### src/rtl/utopia_rx_mux_if.sv
// Purpose: UTOPIA Level-1 Rx PHY pins plus the outbound cell byte stream of utopia_rx_mux.
// Latency: none, wiring only.
// Backpressure: out_ready stalls the stream; the PHY side is paced by per-port active-low rx_en.
interface utopia_rx_mux_if #(
  parameter int NUM_RX = 16,
  parameter int DATA_W = 8
);
  localparam int PW = $clog2(NUM_RX);

  // PHY side: port p data lives at rx_data[p*DATA_W +: DATA_W]
  logic [NUM_RX-1:0]        rx_clav;
  logic [NUM_RX-1:0]        rx_soc;
  logic [NUM_RX*DATA_W-1:0] rx_data;
  logic [NUM_RX-1:0]        rx_en;

  // Cell byte stream towards lookup/forward
  logic                     out_valid;
  logic                     out_ready;
  logic [DATA_W-1:0]        out_data;
  logic                     out_sop;
  logic                     out_eop;
  logic [PW-1:0]            out_port;

  // The mux: reads PHYs and drives the stream
  modport master (
    input  rx_clav, rx_soc, rx_data, out_ready,
    output rx_en, out_valid, out_data, out_sop, out_eop, out_port
  );

  // PHYs plus the downstream consumer
  modport slave (
    output rx_clav, rx_soc, rx_data, out_ready,
    input  rx_en, out_valid, out_data, out_sop, out_eop, out_port
  );
endinterface

### src/rtl/utopia_rx_mux.sv
// Purpose: round-robin poll of NUM_RX UTOPIA L1 Rx PHYs, one cell buffered, store-and-forward byte stream.
// Latency: first output byte valid 2 cycles after the last rx_en-low cycle of a cell.
// Backpressure: out_ready low holds the current byte stable; no new cell is polled until the buffer drains.
module utopia_rx_mux #(
  parameter int NUM_RX     = 16,
  parameter int CELL_BYTES = 53,
  parameter int DATA_W     = 8,
  parameter int CNT_W      = 16
) (
  input  logic               clk,
  input  logic               rst,
  input  logic [NUM_RX-1:0]  port_en,
  utopia_rx_mux_if.master    bus,
  output logic [CNT_W-1:0]   cell_cnt,
  output logic [7:0]         drop_cnt,
  output logic               err_pulse
);
  localparam int PW = $clog2(NUM_RX);
  localparam int CW = $clog2(CELL_BYTES + 1);
  localparam logic [PW-1:0] LAST_PORT = PW'(NUM_RX - 1);
  localparam logic [CW-1:0] LAST_BYTE = CW'(CELL_BYTES - 1);

  typedef enum logic [1:0] {IDLE, RECV, SEND} state_t;

  state_t            state_q, state_d;
  logic [PW-1:0]     rr_ptr_q, rr_ptr_d;
  logic [PW-1:0]     port_q, port_d;
  // RECV: cycles since the grant (byte cnt-1 is sampled); SEND: index of the byte on out_data
  logic [CW-1:0]     cnt_q, cnt_d;
  logic [NUM_RX-1:0] rx_en_q, rx_en_d;
  logic              out_valid_q, out_valid_d;
  logic              err_q, err_d;
  logic [CNT_W-1:0]  cell_cnt_q, cell_cnt_d;
  logic [7:0]        drop_cnt_q, drop_cnt_d;
  logic [DATA_W-1:0] cell_buf_q [CELL_BYTES];
  logic [DATA_W-1:0] cell_buf_d [CELL_BYTES];

  logic [NUM_RX-1:0] cand;
  logic              grant_vld;
  logic [PW-1:0]     grant_idx;
  int                arb_p;
  logic [PW-1:0]     arb_idx;
  logic [CW-1:0]     byte_idx;
  logic              smp_soc;
  logic [DATA_W-1:0] smp_dat;

  assign cand    = bus.rx_clav & port_en;
  assign smp_soc = bus.rx_soc[port_q];
  assign smp_dat = bus.rx_data[int'(port_q)*DATA_W +: DATA_W];

  // Round-robin arbiter: first candidate at or after rr_ptr, wrapping at NUM_RX
  always_comb begin
    grant_vld = 1'b0;
    grant_idx = '0;
    arb_p     = 0;
    arb_idx   = '0;
    for (int i = 0; i < NUM_RX; i++) begin
      arb_p = int'(rr_ptr_q) + i;
      if (arb_p >= NUM_RX) arb_p = arb_p - NUM_RX;
      arb_idx = PW'(arb_p);
      if (!grant_vld && cand[arb_idx]) begin
        grant_vld = 1'b1;
        grant_idx = arb_idx;
      end
    end
  end

  // Next-state logic for the poll / receive / send sequence
  always_comb begin
    state_d     = state_q;
    rr_ptr_d    = rr_ptr_q;
    port_d      = port_q;
    cnt_d       = cnt_q;
    rx_en_d     = rx_en_q;
    out_valid_d = out_valid_q;
    err_d       = 1'b0;
    cell_cnt_d  = cell_cnt_q;
    drop_cnt_d  = drop_cnt_q;
    cell_buf_d  = cell_buf_q;
    byte_idx    = cnt_q - CW'(1);
    unique case (state_q)
      IDLE: begin
        if (grant_vld) begin
          state_d  = RECV;
          port_d   = grant_idx;
          rr_ptr_d = (grant_idx == LAST_PORT) ? '0 : grant_idx + PW'(1);
          cnt_d    = '0;
          rx_en_d  = '1;
          rx_en_d[grant_idx] = 1'b0;
        end
      end
      RECV: begin
        cnt_d = cnt_q + CW'(1);
        // Enable has been low for CELL_BYTES cycles after this one
        if (cnt_q == LAST_BYTE) rx_en_d = '1;
        // Data lags rx_en by one cycle, so nothing to sample in the first RECV cycle
        if (cnt_q != '0) begin
          if (smp_soc != (byte_idx == '0)) begin
            rx_en_d = '1;
            err_d   = 1'b1;
            if (drop_cnt_q != 8'hFF) drop_cnt_d = drop_cnt_q + 8'd1;
            state_d = IDLE;
            cnt_d   = '0;
          end else begin
            cell_buf_d[byte_idx] = smp_dat;
            if (byte_idx == LAST_BYTE) begin
              state_d     = SEND;
              cnt_d       = '0;
              out_valid_d = 1'b1;
            end
          end
        end
      end
      SEND: begin
        if (bus.out_ready) begin
          if (cnt_q == LAST_BYTE) begin
            out_valid_d = 1'b0;
            cnt_d       = '0;
            state_d     = IDLE;
            if (cell_cnt_q != '1) cell_cnt_d = cell_cnt_q + CNT_W'(1);
          end else begin
            cnt_d = cnt_q + CW'(1);
          end
        end
      end
      default: state_d = IDLE;
    endcase
  end

  // State and output registers; reset drops any partial cell without counting it
  always_ff @(posedge clk or posedge rst) begin
    if (rst) begin
      state_q     <= IDLE;
      rr_ptr_q    <= '0;
      port_q      <= '0;
      cnt_q       <= '0;
      rx_en_q     <= '1;
      out_valid_q <= 1'b0;
      err_q       <= 1'b0;
      cell_cnt_q  <= '0;
      drop_cnt_q  <= '0;
      for (int i = 0; i < CELL_BYTES; i++) cell_buf_q[i] <= '0;
    end else begin
      state_q     <= state_d;
      rr_ptr_q    <= rr_ptr_d;
      port_q      <= port_d;
      cnt_q       <= cnt_d;
      rx_en_q     <= rx_en_d;
      out_valid_q <= out_valid_d;
      err_q       <= err_d;
      cell_cnt_q  <= cell_cnt_d;
      drop_cnt_q  <= drop_cnt_d;
      cell_buf_q  <= cell_buf_d;
    end
  end

  assign bus.rx_en     = rx_en_q;
  assign bus.out_valid = out_valid_q;
  assign bus.out_data  = out_valid_q ? cell_buf_q[cnt_q] : '0;
  assign bus.out_sop   = out_valid_q && (cnt_q == '0);
  assign bus.out_eop   = out_valid_q && (cnt_q == LAST_BYTE);
  assign bus.out_port  = port_q;
  assign cell_cnt      = cell_cnt_q;
  assign drop_cnt      = drop_cnt_q;
  assign err_pulse     = err_q;
endmodule

### src/flat_wrapper.sv
// flat-port wrapper written by rule: the top's interface ports become plain ports
module utopia_rx_mux_flat 
#(
  parameter int NUM_RX     = 16,
  parameter int CELL_BYTES = 53,
  parameter int DATA_W     = 8,
  parameter int CNT_W      = 16
)
  (clk, rst, port_en, cell_cnt, drop_cnt, err_pulse, bus_rx_clav, bus_rx_soc, bus_rx_data, bus_out_ready, bus_rx_en, bus_out_valid, bus_out_data, bus_out_sop, bus_out_eop, bus_out_port);
  utopia_rx_mux_if #(.NUM_RX(NUM_RX), .DATA_W(DATA_W)) bus_i ();
  input  logic clk;
  input  logic rst;
  input  logic [NUM_RX-1:0] port_en;
  output logic [CNT_W-1:0] cell_cnt;
  output logic [7:0] drop_cnt;
  output logic err_pulse;
  input wire logic [$bits(bus_i.rx_clav)-1:0] bus_rx_clav;
  input wire logic [$bits(bus_i.rx_soc)-1:0] bus_rx_soc;
  input wire logic [$bits(bus_i.rx_data)-1:0] bus_rx_data;
  input wire logic [$bits(bus_i.out_ready)-1:0] bus_out_ready;
  output wire logic [$bits(bus_i.rx_en)-1:0] bus_rx_en;
  output wire logic [$bits(bus_i.out_valid)-1:0] bus_out_valid;
  output wire logic [$bits(bus_i.out_data)-1:0] bus_out_data;
  output wire logic [$bits(bus_i.out_sop)-1:0] bus_out_sop;
  output wire logic [$bits(bus_i.out_eop)-1:0] bus_out_eop;
  output wire logic [$bits(bus_i.out_port)-1:0] bus_out_port;
  assign bus_i.rx_clav = bus_rx_clav;
  assign bus_i.rx_soc = bus_rx_soc;
  assign bus_i.rx_data = bus_rx_data;
  assign bus_i.out_ready = bus_out_ready;
  assign bus_rx_en = bus_i.rx_en;
  assign bus_out_valid = bus_i.out_valid;
  assign bus_out_data = bus_i.out_data;
  assign bus_out_sop = bus_i.out_sop;
  assign bus_out_eop = bus_i.out_eop;
  assign bus_out_port = bus_i.out_port;
  utopia_rx_mux #(.NUM_RX(NUM_RX), .CELL_BYTES(CELL_BYTES), .DATA_W(DATA_W), .CNT_W(CNT_W)) u_core (.clk(clk), .rst(rst), .port_en(port_en), .bus(bus_i), .cell_cnt(cell_cnt), .drop_cnt(drop_cnt), .err_pulse(err_pulse));
endmodule
### config.mk
export PLATFORM = ihp-sg13g2
export DESIGN_NAME = utopia_rx_mux_flat
export DESIGN_NICKNAME = d
export VERILOG_FILES = /design/src/rtl/utopia_rx_mux_if.sv /design/src/rtl/utopia_rx_mux.sv /design/src/flat_wrapper.sv
export SDC_FILE = /design/constraint.sdc
export NUM_CORES = 1
export LEC_CHECK = 0
export BUFFER_PORTS_ARGS = -buffer_cell sg13g2_buf_2
export CAP_MARGIN = 5
export CORE_MARGIN = 35
export CORE_UTILIZATION = 25
export DETAILED_ROUTE_END_ITERATION = 6
export PLACE_DENSITY = 0.44
export SYNTH_ARGS = -nofsm -noshare
export SYNTH_HDL_FRONTEND = slang
export SYNTH_SLANG_ARGS = --single-unit
### constraint.sdc
create_clock -name clk -period 9.7 [get_ports clk]
set_input_delay 1.94 -clock clk [delete_from_list [all_inputs] [get_ports clk]]
set_output_delay 1.94 -clock clk [all_outputs]
set_load 0.005 [all_outputs]
### Word-level counts from Yosys, hierarchy flattened

Cells that the tools add are included.

| operators by class | value |
|---|---|
| $add $sub $neg | 36 |
| order comparisons | 38 |
| equal/unequal tests | 15 |
| shifts and indexed selects | 1 |
| muxes and demuxes | 120 |
| bitwise operators | 5 |
| reductions and logical operators | 49 |

Operators by type and width:

| kind | number |
|---|---|
| 424-bit bitwise mux | 1 |
| 4-bit two-way mux | 33 |
| 128-bit by 8-bit indexed part select with 8-bit output | 1 |
| 4-bit by 5-bit less-than comparator with 1-bit output (second input constant) | 18 |
| 5-bit greater-or-equal comparator (second input constant) | 15 |
| 1-bit binary-select mux with 4-bit select | 17 |
| 16-bit two-way mux | 4 |
| 4-bit by 1-bit subtractor with 4-bit output (second input constant) | 16 |
| 8-bit binary-select mux with 6-bit select | 1 |
| 8-bit demux with 6-bit select | 1 |
| 1-bit two-way mux | 42 |
| 4-bit by 4-bit adder with 5-bit output (second input constant) | 8 |
| 6-bit two-way mux | 6 |
| 8-bit two-way mux | 4 |
| 16-bit case mux with 2 select lines | 1 |
| 4-bit by 3-bit adder with 5-bit output (second input constant) | 4 |
| 1-bit logical AND | 19 |
| 6-bit case mux with 3 select lines | 1 |
| 16-bit by 1-bit adder with 16-bit output (second input constant) | 1 |
| 16-bit AND | 1 |
| 16-bit inequality test (second input constant) | 1 |
| 16-bit NOT | 1 |
| 1-bit logical NOT | 15 |
| 7-bit greater-or-equal comparator (second input constant) | 2 |
| 34 further kinds | 51 |

| word-level totals | value |
|---|---|
| flip-flop bits (word level) | 482 |
| input port bits | 179 |
| word-level logic and storage cells | 326 |

### Depth between registers and ports, before layout

| logic depth | value |
|---|---|
| depth after elaboration | 57 |
| depth in mapped cells | 20 |
| mapped depth without buffers | 11 |

### Worst setup path before layout

OpenSTA, ideal clock, no wires.

| path | value |
|---|---|
| path type | in2reg |
| from | input port_en[9] |
| to | register u_core.rx_en_q[11], in the netlist u_core.bus.rx_en[11] |
| setup time | 0.117 ns |
| arrival time | 3.837 ns |
| required time | 9.583 ns |
| setup slack | 5.746 ns |
| cell stages on the path | 18 |
| buffers on the path | 7 |
| cell sequence | and2_1 buf_4 mux4_1 buf_4 a221oi_1 buf_2 and4_1 buf_4 nand4_1 buf_4 or2_1 buf_4 o21ai_1 o21ai_1 a221oi_1 buf_2 and2_2 a21o_1 |

| between the ends | value |
|---|---|
| word-level cells in the longest chain between the ends | 56 |
| elaborated cells on any way between the ends | 105 |
| those cells by class | order compare: 2; eq/ne: 1; mux: 68; bitwise: 2; reduce/logical: 32 |

RTL lines:

| item | line | text |
|---|---|---|
| from (decl) | flat_wrapper.sv:13 | `input logic [NUM_RX-1:0] port_en;` |
| 16-bit AND * | utopia_rx_mux.sv:47 | `assign cand = bus.rx_clav & port_en;` |
| 1-bit binary-select mux with 4-bit select | utopia_rx_mux.sv:61 | `if (!grant_vld && cand[arb_idx]) begin` |
| 1-bit two-way mux (not written as such) | utopia_rx_mux.sv:61 |  |
| 1-bit two-way mux | utopia_rx_mux.sv:61 |  |
| 1-bit logical NOT | utopia_rx_mux.sv:61 |  |
| 1-bit logical AND | utopia_rx_mux.sv:61 |  |
| 1-bit two-way mux | utopia_rx_mux.sv:61 |  |
| 1-bit logical NOT | utopia_rx_mux.sv:61 |  |
| [... 40 more ...] | - |  |
| 4-bit two-way mux | utopia_rx_mux.sv:61 |  |
| 4-bit by 5-bit less-than comparator with 1-bit output (not written as such) or 4-bit by 1-bit greater-or-equal comparator with 1-bit output (tied branches) | utopia_rx_mux.sv:89 | `rx_en_d[grant_idx] = 1'b0;` |
| 1-bit logical AND (not written as such) | utopia_rx_mux.sv:89 |  |
| 1-bit two-way mux (not written as such) | utopia_rx_mux.sv:89 |  |
| 1-bit demux with 4-bit select | utopia_rx_mux.sv:89 |  |
| 16-bit NOT (no source line) | - |  |
| 16-bit two-way mux | utopia_rx_mux.sv:83 | `if (grant_vld) begin` |
| 16-bit case mux with 2 select lines | utopia_rx_mux.sv:81 | `unique case (state_q)` |
| to (signal assigned) | utopia_rx_mux.sv:148 | `rx_en_q <= rx_en_d;` |
| to (decl) | utopia_rx_mux.sv:30 | `logic [NUM_RX-1:0] rx_en_q, rx_en_d;` |

Every way passes the cells marked *; elsewhere a longest branch is shown, timed or not. The select of a mux whose other input is x is not followed.
A chain may end at the register's enable or synchronous reset.

### Final worst setup path

| path | value |
|---|---|
| from | register u_core.cnt_q[1] |
| to | output bus_out_data[2] |

| between the ends | value |
|---|---|
| word-level cells in the longest chain between the ends | 5 |

RTL lines:

| item | line | text |
|---|---|---|
| from (decl) | utopia_rx_mux.sv:29 | `logic [CW-1:0] cnt_q, cnt_d;` |
| from (signal assigned) | utopia_rx_mux.sv:147 | `cnt_q <= cnt_d;` |
| 6-bit NOT with 7-bit output (not written as such) | utopia_rx_mux.sv:159 | `assign bus.out_data = out_valid_q ? cell_buf_q[cnt_q] : '0;` |
| 8-bit binary-select mux with 6-bit select | utopia_rx_mux.sv:159 |  |
| 8-bit two-way mux (not written as such) (2 in series) | utopia_rx_mux.sv:159 |  |
| 8-bit two-way mux | utopia_rx_mux.sv:159 |  |
| to (decl) | flat_wrapper.sv:23 | `output wire logic [$bits(bus_i.out_data)-1:0] bus_out_data;` |

No other way between the ends. The select of a mux whose other input is x is not followed.

==> impl_metrics.json <==
{
  "io_buffers": 234,
  "crit_path_start_kind": "register",
  "status": "finished, violations left",
  "die_h_um": 507,
  "final_common_cell": "dfrbpq_1",
  "grt-ovfl-total": 0,
  "avgSynthCellArea_um2": 23.5,
  "yosysWarningCount": 1,
  "p_leak_nw": 8820,
  "clock-sinks": 482,
  "wl_per_cell_um": 51.2,
  "first_global_vias": 19614,
  "period_minus_slack_ns": 5.03,
  "critical_path.top_delay_family": "buffers and inverters",
  "cts-root-buf": "buf_16",
  "hold_slack_ns": 0.290,
  "gp_congestion": 0.607,
  "dr.pass1.iters": 5,
  "relSlewSlack_pct": 51.6,
  "worstPathCellList": "buf_1, buf_1, buf_1, buf_1, buf_1, buf_1, mux4_1, mux4_1, mux2_1, nor2_1, a21oi_1, and2_1, buf_2",
  "viasPerCell": 7.48,
  "htreeDepth": 4,
  "criticalPathCategory": "reg2out",
  "dpl.hpwl_um": 93500,
  "clk_path_buf_depth": 3,
  "n_tap_cell": 0,
  "ff_latch_area_mm2": 0.0236,
  "path_depth": 13,
  "worstRegToRegCells": 11,
  "clkLatencyLatePin_ns": 0.35,
  "clkTransAtPathRegs_ns": 0.03,
  "final_hold_viol_count": 0,
  "setup_violations": 0,
  "cts_hold_buf": 0,
  "top_layer": "Metal5",
  "end_kind": "output pin",
  "required_ns": 7.76,
  "cp.buffers_inverters": 7,
  "grt_usage_pct": 5.90,
  "grt_max_degree": 17,
  "die-area_mm2": 0.257,
  "drive_gt1_share_pct": 14.5,
  "fmax_mhz": 199,
  "total_power_mw": 7.44,
  "fp.dieW_um": 507,
  "tightest_slew_ns": 1.21,
  "crit_start": "u_core.cnt_q[1]",
  "grt_pass1_wl_um": 170000,
  "drv_fanout": 1,
  "syn_inst": 2039,
  "regToRegSetupSlack_ns": 6.12,
  "area_growth_pct": 10.7,
  "num_io_pins": 235,
  "maxCapViolCount": 0,
  "regToRegEndpoint": "u_core.cell_buf_q[277]",
  "min_path_type": "reg2reg",
  "reg2reg_from": "u_core.bus.out_port[2]",
  "syn_nets": 2218,
  "max_stage_delay_ns": 0.29,
  "maxSlewViolCount": 0,
  "ys_ff_latch": 482,
  "cts_buffers": 78,
  "seq_area_frac_synth_pct": 49.4,
  "grt_setup_unrepaired": "false",
  "vdd_drop_max_uv": 1740,
  "nFillCells": 12158,
  "num_vias": 17478,
  "syn_area_mm2": 0.0478,
  "rows": 114,
  "metal4_length_um": 2370,
  "antenna_cells": 0,
  "fin_crit_sh_pct": 51.9,
  "core-area_mm2": 0.188,
  "synth_flop_cell": "dfrbpq_1",
  "antenna_found_initial": 0,
  "setup.worst_path.end": "bus_out_data[2]",
  "cts_resized": 0,
  "postCtsSetupBuffers": 0,
  "final_cell_mix": "482 x dfrbpq_1, 456 x mux2_1, 234 x buf_2, 234 x buf_1, 191 x mux4_1",
  "crit_arrival_ns": 3.09,
  "routed-wl-metal3_um": 59200,
  "critPathMaxFanout": 7,
  "wl_metal2_um": 57900,
  "synthDistinctLibCells": 41,
  "initial_core_util_pct": 25.4,
  "postRouteAntennaNets": 0,
  "cts_tree": "done",
  "finalWirelength_um": 119000,
  "fin_skew_ns": 0.0366,
  "violations": "max-fanout violations",
  "cp_common_cell": "buf_1",
  "multi_input_area_mm2": 0.0215,
  "route.detailed.drc": 0,
  "nNetsFinal": 2513,
  "drtIter0Drc": 874,
  "power.density_mw_per_mm2": 141,
  "cp_slowest_cell": "buf_1",
  "fin_setup_tns_ns": 0
}
-- per-layer routing --
| layer | up-vias | GRT usage [%] |
|---|---|---|
| Metal3 | 285 | 10.6 |
| Metal1 | 8637 | - |
| Metal5 | - | 0 |
| Metal2 | 8550 | 13.1 |
| Metal4 | 6 | 0.134 |
-- sequential cells by signal, indices dropped and copies added (netlist names) --
register              cells
u_core.cell_cnt          16
u_core.bus.out_valid      1
u_core.cell_buf_q       424
u_core.bus.out_port       4
u_core.bus.rx_en         16
u_core.err_pulse          1
u_core.cnt_q              6
u_core.drop_cnt           8
u_core.rr_ptr_q           4
u_core.state_q            2
-- where the power goes --
group          internal [mW]  switching, mW
clock                   1.23          0.626
sequential              2.89         0.0682
combinational           1.18           1.45
total                   5.29           2.14
-- logic make-up (layout without fill, tap and decap cells) --
kind of cell	Yosys count	after routing	synth area share (%)
mux	648	648	32.6
flops	482	482	49.4
simple gates	409	409	7.53
buf+inv	297	594	5.61
compound gates	168	168	3.89
xor+xnor	35	35	1.06
-- worst min-delay path by stage --
stage                              startpoint                   to  cells after the start
after detailed placement  u_core.cell_cnt[13]  u_core.cell_cnt[13]                      1
final                     u_core.cell_cnt[13]  u_core.cell_cnt[13]                      1
after CTS                 u_core.cell_cnt[13]  u_core.cell_cnt[13]                      1
after floorplan           u_core.bus.rx_en[1]  u_core.bus.rx_en[1]                      2
after global routing       u_core.cell_cnt[6]   u_core.cell_cnt[6]                      1
after global placement    u_core.cell_cnt[12]  u_core.cell_cnt[12]                      1
-- through the flow --
stage / area [um^2] / utilization, % / worst slack (ns) / cells
2_1_floorplan: 47800 / - / 3.48 / 2039
3_3_place_gp: 49200 / 26.1 / 4.98 / 2254
4_1_cts: 53000 / 28.1 / 4.50 / 2336
5_1_grt: 53000 / 28.1 / 4.37 / 2336
6_report: 53000 / 28.1 / 4.67 / 2336
3_5_place_dp: 49200 / 26.1 / 4.89 / 2254
-- layout make-up --
type                    count  share of cell area [%]
clock buffers              82                    7.02
inverters                  44                   0.504
multi-input cells        1260                    40.7
flip-flops and latches    482                    44.6
repair buffers            468                    7.21
-- cell usage after synthesis, types with 22 or more instances --
cell	instances	share of area (%)
dfrbpq_1	482	49
mux2_1	456	17
mux4_1	191	15
buf_1	162	2.5
nand2_1	111	1.7
nor2_1	84	1.3
buf_2	54	1.0
o21ai_1	53	1.0
and2_1	44	0.83
inv_1	40	0.46
a221oi_1	34	1.0
nand3_1	31	0.59
a22oi_1	28	0.64
xnor2_1	28	0.85
a21oi_1	26	0.49
a21o_1	25	0.66
buf_4	23	0.70
nor3_1	22	0.42
No activity file was read; power rests on OpenSTA's default activity.
